<file path="config.mk">
export PLATFORM = ihp-sg13g2
export DESIGN_NAME = i2c_slave_core
export DESIGN_NICKNAME = d
export VERILOG_FILES = /design/src/rtl/i2c_slave_core_pkg.sv /design/src/rtl/i2c_slave_line_sync.sv /design/src/rtl/i2c_slave_core.sv
export SDC_FILE = /design/constraint.sdc
export NUM_CORES = 1
export LEC_CHECK = 0
export ABC_AREA = 1
export BUFFER_PORTS_ARGS = -buffer_cell sg13g2_buf_1
export CAP_MARGIN = 5
export CELL_PAD_IN_SITES_DETAIL_PLACEMENT = 0
export CELL_PAD_IN_SITES_GLOBAL_PLACEMENT = 1
export CORE_ASPECT_RATIO = 1.25
export CORE_MARGIN = 24
export CORE_UTILIZATION = 41
export CTS_CLUSTER_DIAMETER = 60
export DETAILED_ROUTE_END_ITERATION = 10
export HOLD_SLACK_MARGIN = 0.03
export PLACE_DENSITY_LB_ADDON = 0.1
export SYNTH_ARGS = -nofsm -noshare
export SYNTH_HDL_FRONTEND = slang
export SYNTH_HIERARCHICAL = 1
export SYNTH_SLANG_ARGS = --single-unit
</file>
<file path="constraint.sdc">
create_clock -name i2c_core_clock_i -period 1.1 [get_ports i2c_core_clock_i]
set_input_delay 0.11 -clock i2c_core_clock_i [delete_from_list [all_inputs] [get_ports i2c_core_clock_i]]
set_output_delay 0.11 -clock i2c_core_clock_i [all_outputs]
set_load 0.01 [all_outputs]
</file>
<file path="src/rtl/i2c_slave_core_pkg.sv">
`default_nettype none
// ============================================================================
// Module   : i2c_slave_core_pkg
// Purpose  : Shared state encoding, ACK/NACK bit levels and synchroniser depth
//            for the I2C slave core and its line synchroniser.
// Revision : 1.0 - initial release
// ============================================================================
package i2c_slave_core_pkg;

  // Protocol FSM states. Being disabled is not a state: it forces IDLE.
  typedef enum logic [3:0] {
    ST_IDLE     = 4'd0,
    ST_ADDR     = 4'd1,
    ST_ADDR_ACK = 4'd2,
    ST_WR_DATA  = 4'd3,
    ST_WR_ACK   = 4'd4,
    ST_RD_DATA  = 4'd5,
    ST_RD_ACK   = 4'd6,
    ST_IGNORE   = 4'd7
  } state_e;

  // Level of SDA during the acknowledge bit.
  localparam logic ACK  = 1'b0;
  localparam logic NACK = 1'b1;

  // Flops between a raw bus pin and the edge detector.
  localparam int SYNC_DEPTH = 2;

  // Byte put on the bus when a read starts with no data offered.
  localparam logic [7:0] RD_IDLE_BYTE = 8'hFF;

endpackage
`default_nettype wire

</file>
<file path="src/rtl/i2c_slave_line_sync.sv">
`default_nettype none
// ============================================================================
// Module   : i2c_slave_line_sync
// Purpose  : Synchronises raw SCL/SDA, detects SCL edges and START/STOP
//            conditions. Outputs are single-cycle pulses.
// Revision : 1.0 - initial release
// ============================================================================
module i2c_slave_line_sync
  import i2c_slave_core_pkg::*;
(
  input  logic clk_i,
  input  logic rst_i,
  input  logic scl_i,
  input  logic sda_i,
  output logic sda_o,
  output logic scl_rise_o,
  output logic scl_fall_o,
  output logic start_o,
  output logic stop_o
);

  logic [SYNC_DEPTH-1:0] scl_sync_q, scl_sync_d;
  logic [SYNC_DEPTH-1:0] sda_sync_q, sda_sync_d;
  logic                  scl_prev_q, scl_prev_d;
  logic                  sda_prev_q, sda_prev_d;
  logic                  scl_lvl;

  assign scl_lvl = scl_sync_q[SYNC_DEPTH-1];
  assign sda_o   = sda_sync_q[SYNC_DEPTH-1];

  // Shift the pin levels through the synchroniser and keep last synced level.
  always_comb begin
    scl_sync_d = {scl_sync_q[SYNC_DEPTH-2:0], scl_i};
    sda_sync_d = {sda_sync_q[SYNC_DEPTH-2:0], sda_i};
    scl_prev_d = scl_lvl;
    sda_prev_d = sda_o;
  end

  // Idle bus is high, so everything resets to 1 to avoid a false edge.
  always_ff @(posedge clk_i or posedge rst_i) begin
    if (rst_i) begin
      scl_sync_q <= '1;
      sda_sync_q <= '1;
      scl_prev_q <= 1'b1;
      sda_prev_q <= 1'b1;
    end else begin
      scl_sync_q <= scl_sync_d;
      sda_sync_q <= sda_sync_d;
      scl_prev_q <= scl_prev_d;
      sda_prev_q <= sda_prev_d;
    end
  end

  assign scl_rise_o = scl_lvl & ~scl_prev_q;
  assign scl_fall_o = ~scl_lvl & scl_prev_q;
  // SDA moving while SCL stays high is a bus condition, not data.
  assign start_o    = scl_lvl & scl_prev_q & ~sda_o & sda_prev_q;
  assign stop_o     = scl_lvl & scl_prev_q & sda_o & ~sda_prev_q;

endmodule
`default_nettype wire

</file>
<file path="src/rtl/i2c_slave_core.sv">
`default_nettype none
// ============================================================================
// Module   : i2c_slave_core
// Purpose  : I2C slave protocol engine: address match, write bytes to an rx
//            sink, read bytes from a tx source, ACK/NACK generation.
// Config   : I2C_SLAVE_CLK_STRETCH_EN - hold SCL low while the tx source has
//            no data or the rx sink is full, instead of sending 0xFF / NACK.
// Revision : 1.0 - initial release
// ============================================================================
module i2c_slave_core
  import i2c_slave_core_pkg::*;
#(
  parameter logic [6:0] SLAVE_ADDR = 7'h50
) (
  input  logic       i2c_core_clock_i,
  input  logic       reset_bit_i,
  input  logic       enable_bit_i,
  input  logic       scl_i,
  input  logic       sda_i,
  output logic       sda_en_o,
  output logic       scl_en_o,
  input  logic [7:0] tx_data_i,
  input  logic       tx_valid_i,
  output logic       tx_ready_o,
  output logic [7:0] rx_data_o,
  output logic       rx_valid_o,
  input  logic       rx_full_i,
  output logic [7:0] addr_rw_o,
  output logic       busy_o
);

  logic sda_lvl, scl_rise, scl_fall, start_det, stop_det;

  i2c_slave_line_sync u_line_sync (
    .clk_i      (i2c_core_clock_i),
    .rst_i      (reset_bit_i),
    .scl_i      (scl_i),
    .sda_i      (sda_i),
    .sda_o      (sda_lvl),
    .scl_rise_o (scl_rise),
    .scl_fall_o (scl_fall),
    .start_o    (start_det),
    .stop_o     (stop_det)
  );

  state_e      state_q, state_d;
  logic [2:0]  bit_cnt_q, bit_cnt_d;
  logic [6:0]  shift_q, shift_d;       // bits already received this byte
  logic [7:0]  tx_shift_q, tx_shift_d; // MSB is the next bit to drive
  logic        sda_en_q, sda_en_d;
  logic        ack_phase_q, ack_phase_d; // ACK bit in progress / master ACKed
  logic [7:0]  rx_data_q, rx_data_d;
  logic        rx_valid_q, rx_valid_d;
  logic [7:0]  addr_rw_q, addr_rw_d;
  logic        busy_q, busy_d;
  logic        tx_ready;
  logic        rd_start;
  logic [7:0]  rx_byte;

`ifdef I2C_SLAVE_CLK_STRETCH_EN
  logic        scl_en_q, scl_en_d;
  logic        rd_wait_q, rd_wait_d;   // stretching for tx data
  logic        wr_wait_q, wr_wait_d;   // stretching for rx space
`endif

  assign rx_byte = {shift_q, sda_lvl};

  // Next-state and datapath: enable, then START, then STOP beat SCL edges.
  always_comb begin
    state_d     = state_q;
    bit_cnt_d   = bit_cnt_q;
    shift_d     = shift_q;
    tx_shift_d  = tx_shift_q;
    sda_en_d    = sda_en_q;
    ack_phase_d = ack_phase_q;
    rx_data_d   = rx_data_q;
    rx_valid_d  = 1'b0;
    addr_rw_d   = addr_rw_q;
    busy_d      = busy_q;
    tx_ready    = 1'b0;
    rd_start    = 1'b0;
`ifdef I2C_SLAVE_CLK_STRETCH_EN
    scl_en_d    = 1'b0;
    rd_wait_d   = rd_wait_q;
    wr_wait_d   = wr_wait_q;
`endif

    if (!enable_bit_i) begin
      state_d     = ST_IDLE;
      bit_cnt_d   = 3'd0;
      shift_d     = '0;
      sda_en_d    = 1'b0;
      ack_phase_d = 1'b0;
      busy_d      = 1'b0;
`ifdef I2C_SLAVE_CLK_STRETCH_EN
      rd_wait_d   = 1'b0;
      wr_wait_d   = 1'b0;
`endif
    end else if (start_det) begin
      state_d     = ST_ADDR;
      bit_cnt_d   = 3'd0;
      sda_en_d    = 1'b0;
      ack_phase_d = 1'b0;
`ifdef I2C_SLAVE_CLK_STRETCH_EN
      rd_wait_d   = 1'b0;
      wr_wait_d   = 1'b0;
`endif
    end else if (stop_det) begin
      state_d     = ST_IDLE;
      bit_cnt_d   = 3'd0;
      sda_en_d    = 1'b0;
      ack_phase_d = 1'b0;
      busy_d      = 1'b0;
`ifdef I2C_SLAVE_CLK_STRETCH_EN
      rd_wait_d   = 1'b0;
      wr_wait_d   = 1'b0;
`endif
    end else begin
      case (state_q)
        ST_IDLE, ST_IGNORE: begin
          // only a bus condition leaves these states
        end

        ST_ADDR: begin
          if (scl_rise) begin
            shift_d   = rx_byte[6:0];
            bit_cnt_d = bit_cnt_q + 3'd1;
            if (bit_cnt_q == 3'd7) begin
              if (rx_byte[7:1] == SLAVE_ADDR) begin
                addr_rw_d   = rx_byte;
                busy_d      = 1'b1;
                ack_phase_d = 1'b0;
                state_d     = ST_ADDR_ACK;
              end else begin
                state_d = ST_IGNORE;
              end
            end
          end
        end

        ST_ADDR_ACK: begin
          if (scl_fall) begin
            if (!ack_phase_q) begin
              sda_en_d    = ~ACK;
              ack_phase_d = 1'b1;
            end else begin
              ack_phase_d = 1'b0;
              if (addr_rw_q[0]) begin
                rd_start = 1'b1;
              end else begin
                sda_en_d  = 1'b0;
                bit_cnt_d = 3'd0;
                state_d   = ST_WR_DATA;
              end
            end
          end
        end

        ST_WR_DATA: begin
          if (scl_rise) begin
            shift_d   = rx_byte[6:0];
            bit_cnt_d = bit_cnt_q + 3'd1;
            if (bit_cnt_q == 3'd7) begin
              rx_data_d   = rx_byte;
              rx_valid_d  = 1'b1;
              ack_phase_d = 1'b0;
              state_d     = ST_WR_ACK;
            end
          end
        end

        ST_WR_ACK: begin
`ifdef I2C_SLAVE_CLK_STRETCH_EN
          if (wr_wait_q) begin
            // SDA settles to ACK one cycle before SCL is let go
            scl_en_d = 1'b1;
            if (!rx_full_i) begin
              sda_en_d    = ~ACK;
              ack_phase_d = 1'b1;
              wr_wait_d   = 1'b0;
            end
          end else if (scl_fall) begin
`else
          if (scl_fall) begin
`endif
            if (!ack_phase_q) begin
              if (!rx_full_i) begin
                sda_en_d    = ~ACK;
                ack_phase_d = 1'b1;
              end else begin
`ifdef I2C_SLAVE_CLK_STRETCH_EN
                scl_en_d  = 1'b1;
                wr_wait_d = 1'b1;
`else
                sda_en_d  = ~NACK;
                state_d   = ST_IGNORE;
`endif
              end
            end else begin
              sda_en_d    = 1'b0;
              ack_phase_d = 1'b0;
              bit_cnt_d   = 3'd0;
              state_d     = ST_WR_DATA;
            end
          end
        end

        ST_RD_DATA: begin
`ifdef I2C_SLAVE_CLK_STRETCH_EN
          if (rd_wait_q) begin
            // keep SCL low through the load cycle so bit 7 is set up first
            tx_ready = 1'b1;
            scl_en_d = 1'b1;
            if (tx_valid_i) begin
              sda_en_d   = ~tx_data_i[7];
              tx_shift_d = {tx_data_i[6:0], 1'b1};
              rd_wait_d  = 1'b0;
            end
          end else if (scl_fall) begin
`else
          if (scl_fall) begin
`endif
            sda_en_d   = ~tx_shift_q[7];
            tx_shift_d = {tx_shift_q[6:0], 1'b1};
          end else if (scl_rise) begin
            bit_cnt_d = bit_cnt_q + 3'd1;
            if (bit_cnt_q == 3'd7) begin
              ack_phase_d = 1'b0;
              state_d     = ST_RD_ACK;
            end
          end
        end

        ST_RD_ACK: begin
          if (scl_fall) begin
            if (!ack_phase_q) begin
              sda_en_d = 1'b0;
            end else begin
              ack_phase_d = 1'b0;
              rd_start    = 1'b1;
            end
          end else if (scl_rise) begin
            if (sda_lvl == NACK) begin
              state_d = ST_IGNORE;
            end else begin
              ack_phase_d = 1'b1;
            end
          end
        end

        default: begin
          state_d = ST_IDLE;
        end
      endcase

      // Falling edge that opens a read byte: offer the handshake and load.
      if (rd_start) begin
        tx_ready  = 1'b1;
        bit_cnt_d = 3'd0;
        state_d   = ST_RD_DATA;
`ifdef I2C_SLAVE_CLK_STRETCH_EN
        if (tx_valid_i) begin
          sda_en_d   = ~tx_data_i[7];
          tx_shift_d = {tx_data_i[6:0], 1'b1};
        end else begin
          sda_en_d  = 1'b0;
          scl_en_d  = 1'b1;
          rd_wait_d = 1'b1;
        end
`else
        sda_en_d   = tx_valid_i ? ~tx_data_i[7] : ~RD_IDLE_BYTE[7];
        tx_shift_d = tx_valid_i ? {tx_data_i[6:0], 1'b1} : {RD_IDLE_BYTE[6:0], 1'b1};
`endif
      end
    end
  end

  // State register; reset releases the bus lines asynchronously.
  always_ff @(posedge i2c_core_clock_i or posedge reset_bit_i) begin
    if (reset_bit_i) begin
      state_q     <= ST_IDLE;
      bit_cnt_q   <= 3'd0;
      shift_q     <= '0;
      tx_shift_q  <= '1;
      sda_en_q    <= 1'b0;
      ack_phase_q <= 1'b0;
      rx_data_q   <= 8'h00;
      rx_valid_q  <= 1'b0;
      addr_rw_q   <= 8'h00;
      busy_q      <= 1'b0;
`ifdef I2C_SLAVE_CLK_STRETCH_EN
      scl_en_q    <= 1'b0;
      rd_wait_q   <= 1'b0;
      wr_wait_q   <= 1'b0;
`endif
    end else begin
      state_q     <= state_d;
      bit_cnt_q   <= bit_cnt_d;
      shift_q     <= shift_d;
      tx_shift_q  <= tx_shift_d;
      sda_en_q    <= sda_en_d;
      ack_phase_q <= ack_phase_d;
      rx_data_q   <= rx_data_d;
      rx_valid_q  <= rx_valid_d;
      addr_rw_q   <= addr_rw_d;
      busy_q      <= busy_d;
`ifdef I2C_SLAVE_CLK_STRETCH_EN
      scl_en_q    <= scl_en_d;
      rd_wait_q   <= rd_wait_d;
      wr_wait_q   <= wr_wait_d;
`endif
    end
  end

  assign sda_en_o   = sda_en_q;
`ifdef I2C_SLAVE_CLK_STRETCH_EN
  assign scl_en_o   = scl_en_q;
`else
  assign scl_en_o   = 1'b0;
`endif
  assign tx_ready_o = tx_ready;
  assign rx_data_o  = rx_data_q;
  assign rx_valid_o = rx_valid_q;
  assign addr_rw_o  = addr_rw_q;
  assign busy_o     = busy_q;

endmodule
`default_nettype wire

</file>
==> impl_metrics.toml, run 1 <==
[worst_setup_path]
r2r_cells = 13
timing.rr.end = "bit_cnt_q[2]"
arrival_ps = 1280
required_ps = 1220
rrSetupSlack_ps = -60
startpoint_type = "flip-flop"
cp-end-kind = "flip-flop"
crit_path_end = "bit_cnt_q[2]"
critPathLaunch = "u_line_sync/scl_prev_q"
crit_type = "flip-flop to flip-flop"
cp_max_fo = 5
worstReg2RegStart = "u_line_sync/scl_prev_q"

[clock_tree]
clockBufferDepth = 2
path_clk_slew_ps = 50
cts_root_buffer = "buf_4"
cts_buffers = 9
cts_tree = "built"
h-tree-depth = 3
cts.sinks = 46
insertion_delay_ps = 230

[placed_design]
hpwlAfterDp_mm = 6.81
place.gp.congestion = 0.502
place_area_um2 = 5170
portBuffers = 34
dpl.cell_count = 390

[timing]
drv_fanout = 0
slew_headroom_pct = 90.9
holdWs_ps = 72.7
clock.fmax_mhz = 864
hold_violations = 0
rsz0062_at_grt = "yes"
slew_viol_final = 0
period_minus_slack_ps = 1160
finalSetupViolations = 15
setup_slack_ps = -57.7
skew_ps = 4.76
post-route-period-util_pct = 105
tightest_slew_ps = 227
finalSetupTns_ps = -602

[power]
clkPwrFrac_pct = 16.2
switching_power_mw = 0.953
p_int_mw = 3.15
switching_share_pct = 23.2
power_density_nw_per_um2 = 736
seq_power_share_pct = 62.2
max-vdd-ir-drop_mv = 10.5
p_leak_nw = 336
combPwrFrac_pct = 21.6

[finish]
regArea_um2 = 2260
fill_cells = 639
drive_gt1_share_pct = 24.2
antennaDiodeCount = 0
nets = 429
finish.instance_area_um2 = 5570
final_cells = 414
multi_input_area_um2 = 1910
area_delta_synth_final_pct = 24.4

[synth]
synth_most_common_cell = "nand2_1"
syn_nets = 318
synth_seq_cells = 46
synth_top_area_share_pct = 50.3
yosysWarnings = 4
synth_top_cell_by_area = "dfrbpq_1"
yosysSeqAreaShare_pct = 50.3
yosysUniqueCellTypes = 30
avgSynthCellArea_um2 = 14.8
dominantRegCellSynth = "dfrbpq_1"
synth_area_um2 = 4480
ys_top_cells_by_area = "dfrbpq_1, nand2_1, nor2_1"
synth_common_cells = "nand2_1, dfrbpq_1, inv_1"
netlist_instances = 303

[floorplan]
die_area_um2 = 23300
start_util_pct = 42.4
pin_count = 36
taps = 0
num_rows = 30
die_y_um = 165
core-area_um2 = 10600
die_w_um = 141

[grt]
grt_pass1_wl_mm = 13.4
grt_max_degree = 9
antenna_found_initial = 0
grt_overflow_total = 0
first_global_vias = 2221
grtUsageTotal_pct = 5.21

[run_status]
violations = "negative setup slack"
status = "finished with violations"

[route]
via_per_inst = 5.13
antenna_left = 0
first_pass_iters = 4
finalWirelength_mm = 8.40
drcViolationCount = 0
wire_per_inst_um = 20.3
drtIter0Drc = 82
via_count = 2124

[worst_hold_path]
hp-class = "input pin to flip-flop"

[job]
drv_cap = 0
[power groups by stage]
stage	clock, mW	combinational (mW)	sequential (mW)
6_report	0.664	0.888	2.55
5_1_grt	0.761	0.999	2.56
4_1_cts	0.698	0.850	2.55
3_5_place_dp	0	0.827	2.57
3_3_place_gp	0	0.823	2.57
2_1_floorplan	0	0.559	2.56
[cell families (layout without fill, tap and decap cells)]
group                     Yosys count  count (layout)  share of synthesized area, %
xor gates and xnor gates            2               2                         0.648
muxes                               3               3                          1.22
AOI/OAI and AO/OA                  36              36                          7.90
DFF                                46              46                          50.3
and+or+nand+nor                   164             164                          31.3
buffers and inverters              51             162                          8.47
other                               1               1                         0.162
[timing repair]
item / in CTS / in global routing
setup buffers: 11 / 5
endpoints found under the setup margin: 40 / 40
gates resized for setup: 11 / 28
endpoints found under the hold margin: 2 / 0
pin swaps: 13 / 18
hold buffers: 2 / 0
[cell usage in the layout, fill, tap and decap left out, types with 12 or more instances in the layout]
cell	synthesis	final
o21ai_1	18	18
dfrbpq_1	46	42
nand2_1	67	55
buf_4	2	12
inv_1	36	33
nand3_1	19	19
buf_1	1	82
nand2_2	9	21
buf_2	2	13
nor2_1	30	23
nor2_2	14	21
[worst max-delay path, stage by stage, from the launching register on]
cell and delay (ps):
dfrbpq_2 190, inv_2 40, nand2_2 70, nor2_2 90, inv_2 40, nand3b_1 60
buf_8 90, nor3_2 40, inv_2 50, nand2_2 70, nor2_2 130, nand2_2 100
nand2_1 50, nand2_1 40
[sequential cells by signal, summed over array words and instances, names as in the netlist]
signal,cells
shift_q,7
rx_data_o,8
busy_o,1
sda_en_o,1
ack_phase_q,1
u_line_sync/scl_sync_q,2
addr_rw_o,8
u_line_sync/sda_sync_q,2
u_line_sync/scl_prev_q,1
rx_valid_o,1
tx_shift_q,7
state_q,3
u_line_sync/sda_prev_q,1
bit_cnt_q,3
[routing by layer]
layer	routed length [um]	vias to the layer above	part of all wire, %	global-route usage, %
Metal3	3610	18	43	7.99
Metal4	195	3	2.3	0.122
Metal5	43	-	0.51	0
Metal1	-	1208	-	-
Metal2	4550	895	54	13.4
[final cells by class]
class,instances,share of cell area (%)
Sequential cell,46,40.6
Multi-Input combinational cell,205,34.4
Timing Repair Buffer,108,17.6
Inverter,43,4.79
Clock buffer,9,2.35
Clock inverter,2,0.196
Tie cell,1,0.130
[through the flow]
stage / utilization, % / total power [mW] / worst slack (ps)
after floorplan: - / 3.12 / 7.78
after global placement: 48.9 / 3.39 / -250
after detailed placement: 48.9 / 3.40 / -202
after CTS: 51.6 / 4.09 / -60.2
after global routing: 52.7 / 4.32 / -190
final: 52.7 / 4.10 / -57.7
[worst min path at each step]
stage / from / endpoint / slack, ps / cells past startpoint
2_1_floorplan: scl_i / u_line_sync/scl_sync_q[0] / 160 / 1
3_5_place_dp: u_line_sync/scl_sync_q[0] / u_line_sync/scl_sync_q[1] / 190 / 0
3_3_place_gp: u_line_sync/sda_sync_q[0] / u_line_sync/sda_sync_q[1] / 180 / 0
6_report: tx_data_i[0] / tx_shift_q[1] / 70 / 3
4_1_cts: tx_data_i[0] / tx_shift_q[1] / 60 / 3
5_1_grt: tx_data_i[0] / tx_shift_q[1] / 70 / 3
Power figures use the tool's default switching activity.
==> inputs of run 2 (changes only) <==
--- a/config.mk
+++ b/config.mk
@@ -5,7 +5,6 @@
 export SDC_FILE = /design/constraint.sdc
 export NUM_CORES = 1
 export LEC_CHECK = 0
-export ABC_AREA = 1
 export BUFFER_PORTS_ARGS = -buffer_cell sg13g2_buf_1
 export CAP_MARGIN = 5
 export CELL_PAD_IN_SITES_DETAIL_PLACEMENT = 0
@@ -19,5 +18,4 @@
 export PLACE_DENSITY_LB_ADDON = 0.1
 export SYNTH_ARGS = -nofsm -noshare
 export SYNTH_HDL_FRONTEND = slang
-export SYNTH_HIERARCHICAL = 1
 export SYNTH_SLANG_ARGS = --single-unit
==> run 2 against run 1 <==
  * The flow still finishes with violations (negative setup slack)
  * First-iteration DRC count is 80% higher
  * Synthesized cell count is 15% lower
  * Die area down 2.3%
  * Count of clock-buffer cells in the layout did not move
  * Via count rose by 8.4%
  * Clock skew grew 5.6 ps
  * Flip-flop and latch count unchanged
  * Critical path type unchanged
  * Critical endpoint is now state_q[2]
  * Largest cell class unchanged
  * Highest routed layer is now Metal4
==> impl_metrics.toml, run 2 <==
[run_status]
violations = "negative setup slack"
status = "finished with violations"

[synth]
dominantRegCellSynth = "dfrbpq_1"
syn_nets = 273
yosysSeqAreaShare_pct = 52.1
synth_top_cell_by_area = "dfrbpq_1"
yosysUniqueCellTypes = 27
synth_seq_cells = 46
ys_top_cells_by_area = "dfrbpq_1, a21oi_1, o21ai_1"
synth_most_common_cell = "dfrbpq_1"
netlist_instances = 258
avgSynthCellArea_um2 = 16.8
synth_common_cells = "dfrbpq_1, a21oi_1, o21ai_1"
synth_area_um2 = 4330
yosysWarnings = 1
synth_top_area_share_pct = 52.1

[floorplan]
num_rows = 29
core-area_um2 = 10100
taps = 0
die_area_um2 = 22800
pin_count = 36
die_w_um = 140
die_y_um = 163
start_util_pct = 43.1

[clock_tree]
cts_root_buffer = "buf_4"
h-tree-depth = 3
cts_buffers = 9
cts_tree = "built"
cts.sinks = 46
clockBufferDepth = 2
path_clk_slew_ps = 50
insertion_delay_ps = 230

[finish]
antennaDiodeCount = 0
area_delta_synth_final_pct = 30.6
mostFrequentLayoutCells = "buf_1, dfrbpq_1, o21ai_1"
nets = 417
drive_gt1_share_pct = 15.9
final_common_cell = "buf_1"
finish.instance_area_um2 = 5650
fill_cells = 572

[timing]
hold_violations = 0
setup_slack_ps = -101
drv_fanout = 0
finalSetupViolations = 26
tightest_slew_ps = 239
slew_viol_final = 0
clock.fmax_mhz = 833
skew_ps = 10.4
period_minus_slack_ps = 1200
slew_headroom_pct = 90.5
post-route-period-util_pct = 109
rsz0062_at_grt = "yes"

[worst_hold_path]
hp-class = "input pin to flip-flop"

[grt]
grtUsageTotal_pct = 5.76
first_global_vias = 2345
grt_max_degree = 9
antenna_found_initial = 0
grt_pass1_wl_mm = 14.6
grt_overflow_total = 0

[power]
max-vdd-ir-drop_mv = 16.3
total_power_mw = 4.12
power_density_nw_per_um2 = 730
p_leak_nw = 299

[route]
via_per_inst = 5.73
wl_metal2_mm = 5.10
first_pass_iters = 4
wl_metal3_mm = 3.72
wire_per_inst_um = 23.0
antenna_left = 0
finalWirelength_mm = 9.24
via_count = 2303
drtIter0Drc = 148
drcViolationCount = 0
dr_wl_metal4_um = 424

[placed_design]
portBuffers = 34
place.gp.congestion = 0.491
place_area_um2 = 5210
hpwlAfterDp_mm = 7.08

[worst_setup_path]
cp_max_fo = 3
startpoint_type = "flip-flop"
crit_type = "flip-flop to flip-flop"
cp-end-kind = "flip-flop"
required_ps = 1210
arrival_ps = 1310

[job]
drv_cap = 0
==> run 2: cell count changes after synthesis, sizes merged, moves of 9 or more <==
cell,previous run,this run
nor2,44,17
inv,43,12
nand3b,3,12
a21o,0,13
nand2b,5,17
nand2,76,16
a21oi,12,22
nand3,19,6
==> run 2: kinds of logic after synthesis <==
logic type / share of synthesized area (%)
DFF: 52.1
xor gates and xnor gates: 0.335
AOI/OAI and AO/OA: 15.1
other: 0.168
buffers and inverters: 4.61
muxes: 3.77
and+or+nand+nor: 23.9
==> run 2: repair_timing <==
item                                    4_1_cts  5_1_grt
setup buffers                                11        5
pin swaps                                    13       10
endpoints found under the hold margin         2        0
endpoints found under the setup margin       40       40
hold buffers                                  2        0
resized for setup                            21       15
==> run 2: layout make-up <==
class | instances | area, um2 | area share, %
Sequential cell | 46 | 2270 | 40.1
Multi-Input combinational cell | 184 | 1960 | 34.7
Timing Repair Buffer | 148 | 1210 | 21.4
Clock buffer | 9 | 131 | 2.31
Inverter | 12 | 67.1 | 1.19
Clock inverter | 2 | 10.9 | 0.193
Tie cell | 1 | 7.26 | 0.128
==> run 2: critical path, cell delays in order, from the launching register on <==
cell	delay, ps
dfrbpq_2	200
buf_1	100
buf_1	90
o21ai_1	80
a22oi_1	90
nor3_1	70
nor4_2	180
mux2_1	200
a21oi_1	70
==> run 2: final timing paths <==
path	start	end	slack [ps]	cells past startpoint
max in group asynchronous	reset_bit_i	u_line_sync.scl_prev_q	650	4
min	tx_data_i[0]	tx_shift_q[1]	70	3
max	ack_phase_q	state_q[2]	-100	8
min in group asynchronous	reset_bit_i	u_line_sync.scl_sync_q[0]	140	2
max reg2reg	ack_phase_q	state_q[2]	-100	8
min reg2reg	u_line_sync.scl_sync_q[0]	u_line_sync.scl_sync_q[1]	200	0
==> run 2: power by group <==
part	switching [mW]	internal, mW
Clock	0.368	0.306
Sequential	0.0603	2.36
Combinational	0.569	0.463
Total	0.997	3.13
==> run 2: through the flow <==
step	TNS (ps)	cells	setup WS [ps]	utilization [%]	hold slack (ps)
floorplan	-531	258	-90.3	-	161
global placement	-2810	373	-118	51.8	185
detailed placement	-2670	373	-115	51.8	186
CTS	-1840	397	-111	55.2	68.3
global route	-3660	402	-185	56.3	57.4
finish	-1040	402	-101	56.3	74.9
==> run 2: layer usage <==
| layer | global-route usage, % | vias up | part of all wire (%) |
|---|---|---|---|
| Metal5 | 0 | - | 0 |
| Metal4 | 0.674 | 0 | 4.6 |
| Metal3 | 8.30 | 56 | 40 |
| Metal2 | 15.0 | 1023 | 55 |
| Metal1 | - | 1224 | - |
==> inputs of run 3 (changes only) <==
--- a/config.mk
+++ b/config.mk
@@ -11,7 +11,8 @@
 export CELL_PAD_IN_SITES_GLOBAL_PLACEMENT = 1
 export CORE_ASPECT_RATIO = 1.25
 export CORE_MARGIN = 24
-export CORE_UTILIZATION = 41
+export CORE_UTILIZATION = 49
+export CTS_BUF_LIST = sg13g2_buf_8 sg13g2_buf_16
 export CTS_CLUSTER_DIAMETER = 60
 export DETAILED_ROUTE_END_ITERATION = 10
 export HOLD_SLACK_MARGIN = 0.03
==> constraint.sdc (replaced) <==
create_clock -name i2c_core_clock_i -period 1.5 [get_ports i2c_core_clock_i]
set_input_delay 0.15 -clock i2c_core_clock_i [delete_from_list [all_inputs] [get_ports i2c_core_clock_i]]
set_output_delay 0.15 -clock i2c_core_clock_i [all_outputs]
set_load 0.01 [all_outputs]
==> run 3 against run 2 <==
  * The flow now finishes without violations
  * Clock skew fell by 7.5 ps
  * Combinational power shrank 43%
  * Clock power increased by 9.5%
  * Maximum frequency fell by 11%
  * Count of clock-buffer cells in the layout unchanged
  * Flip-flop and latch count is the same
  * Largest cell class unchanged
  * Highest routed layer unchanged
==> impl_metrics.toml, run 3 (synthesized netlist as in run 2, its figures left out) <==
[timing]
hold_violations = 0
slew_headroom_pct = 86.9
rsz0062_at_grt = "no"
finalSetupTns_ps = 0
clock.fmax_mhz = 741
skew_ps = 2.89
drv_fanout = 0
slew_viol_final = 0
period_minus_slack_ps = 1350
post-route-period-util_pct = 90.0
tightest_slew_ps = 330
finalSetupViolations = 0
setup_slack_ps = 150
holdWs_ps = 81.7

[clock_tree]
insertion_delay_ps = 170
cts_buffers = 9
h-tree-depth = 3
ctsResizeCount = 0
post-cts-setup-buffer-count = 0
cts.sinks = 46
hold_buffers = 0
path_clk_slew_ps = 30
cts_root_buffer = "buf_8"
cts_tree = "built"
clockBufferDepth = 2

[route]
finalWirelength_mm = 8.05
wire_per_inst_um = 24.8
drtIter0Drc = 125
antenna_left = 0
first_pass_iters = 4
via_per_inst = 6.18
via_count = 2007
drcViolationCount = 0

[run_status]
status = "finished, final reports clean"

[grt]
grt_pass1_wl_mm = 13.1
grtUsageTotal_pct = 5.79
first_global_vias = 2166
antenna_found_initial = 0
grt_overflow_total = 0
grt_max_degree = 9

[power]
total_power_mw = 3.11
max-vdd-ir-drop_mv = 3.78
combPwrFrac_pct = 18.9
p_leak_nw = 242
clkPwrFrac_pct = 23.8
switching_power_mw = 0.704
power_density_nw_per_um2 = 628
seq_power_share_pct = 57.3
p_int_mw = 2.40
switching_share_pct = 22.6

[worst_setup_path]
critPathMaxStageDelay_ps = 290
startpoint_type = "flip-flop"
slowest_stage = "nor4_1"
required_ps = 1540
cp_max_fo = 8
path_cells = "or2_1 > nor4_1 > nand2b_1 > or2_1 > buf_1 > o21ai_1"
crit_type = "flip-flop to flip-flop"
r2r_cells = 6
cp-end-kind = "flip-flop"
arrival_ps = 1390
crit_top_cell = "or2_1"
critical_path_depth = 6
path_buf_inv = 1
critPathTopFamily = "simple AND/OR/NAND/NOR gates"

[finish]
finish.instance_area_um2 = 4950
nets = 340
drive_gt1_share_pct = 4.92
mostFrequentLayoutCells = "buf_1, dfrbpq_1, o21ai_1, a21oi_1"
final_common_cell = "buf_1"
fill_cells = 499
antennaDiodeCount = 0
area_delta_synth_final_pct = 14.4

[floorplan]
die_y_um = 153
die_area_um2 = 20200
start_util_pct = 50.5
core-area_um2 = 8570
pin_count = 36
num_rows = 27
die_w_um = 132
taps = 0

[placed_design]
dp_slack_ps = 112
place_area_um2 = 4710
hpwlAfterDp_mm = 6.27
portBuffers = 34
place.gp.congestion = 0.497

[worst_hold_path]
hp-class = "input pin to flip-flop"
worstHoldPathCells = 2

[job]
drv_cap = 0
[run 3: changes by cell type in the layout (fill, tap and decap cells not counted), sizes merged]
cell and change:
dlygate4sd3 -2, buf -75
[run 3: final cells by class]
| class | instances | area [um2] | area share [%] |
|---|---|---|---|
| Clock buffer | 9 | 212 | 4.29 |
| Sequential cell | 46 | 2250 | 45.5 |
| Multi-Input combinational cell | 184 | 1870 | 37.7 |
| Timing Repair Buffer | 71 | 535 | 10.8 |
| Clock inverter | 2 | 10.9 | 0.220 |
| Inverter | 12 | 65.3 | 1.32 |
| Tie cell | 1 | 7.26 | 0.147 |
[run 3: metrics by stage]
stage / utilization [%] / instances
2_1_floorplan: - / 258
3_3_place_gp: 55.0 / 312
3_5_place_dp: 55.0 / 312
6_report: 57.8 / 325
5_1_grt: 57.8 / 325
4_1_cts: 57.6 / 323
[run 3: layer usage]
layer	up-vias	wire, um	global-route usage [%]	part of all wire, %
Metal1	1074	-	-	-
Metal5	-	0	0	0
Metal4	0	394	0.294	4.9
Metal3	55	3350	8.60	42
Metal2	878	4310	15.0	54
[run 3: worst paths after layout]
path / slack (ps) / startpoint / endpoint
max in group asynchronous: 830 / reset_bit_i / rx_data_o[7]
min in group asynchronous: 250 / reset_bit_i / shift_q[0]
min reg2reg: 190 / u_line_sync.scl_sync_q[0] / u_line_sync.scl_sync_q[1]
min: 80 / sda_i / u_line_sync.sda_sync_q[0]
max reg2reg: 150 / shift_q[1] / addr_rw_o[0]
max: 150 / shift_q[1] / addr_rw_o[0]
[run 3: power by group through the flow]
stage	registers, mW	logic (mW)	clock network [mW]
after floorplan	1.76	0.440	0
after global placement	1.79	0.586	0
after detailed placement	1.79	0.577	0
after CTS	1.78	0.579	0.757
after global routing	1.79	0.655	0.808
final	1.78	0.589	0.739
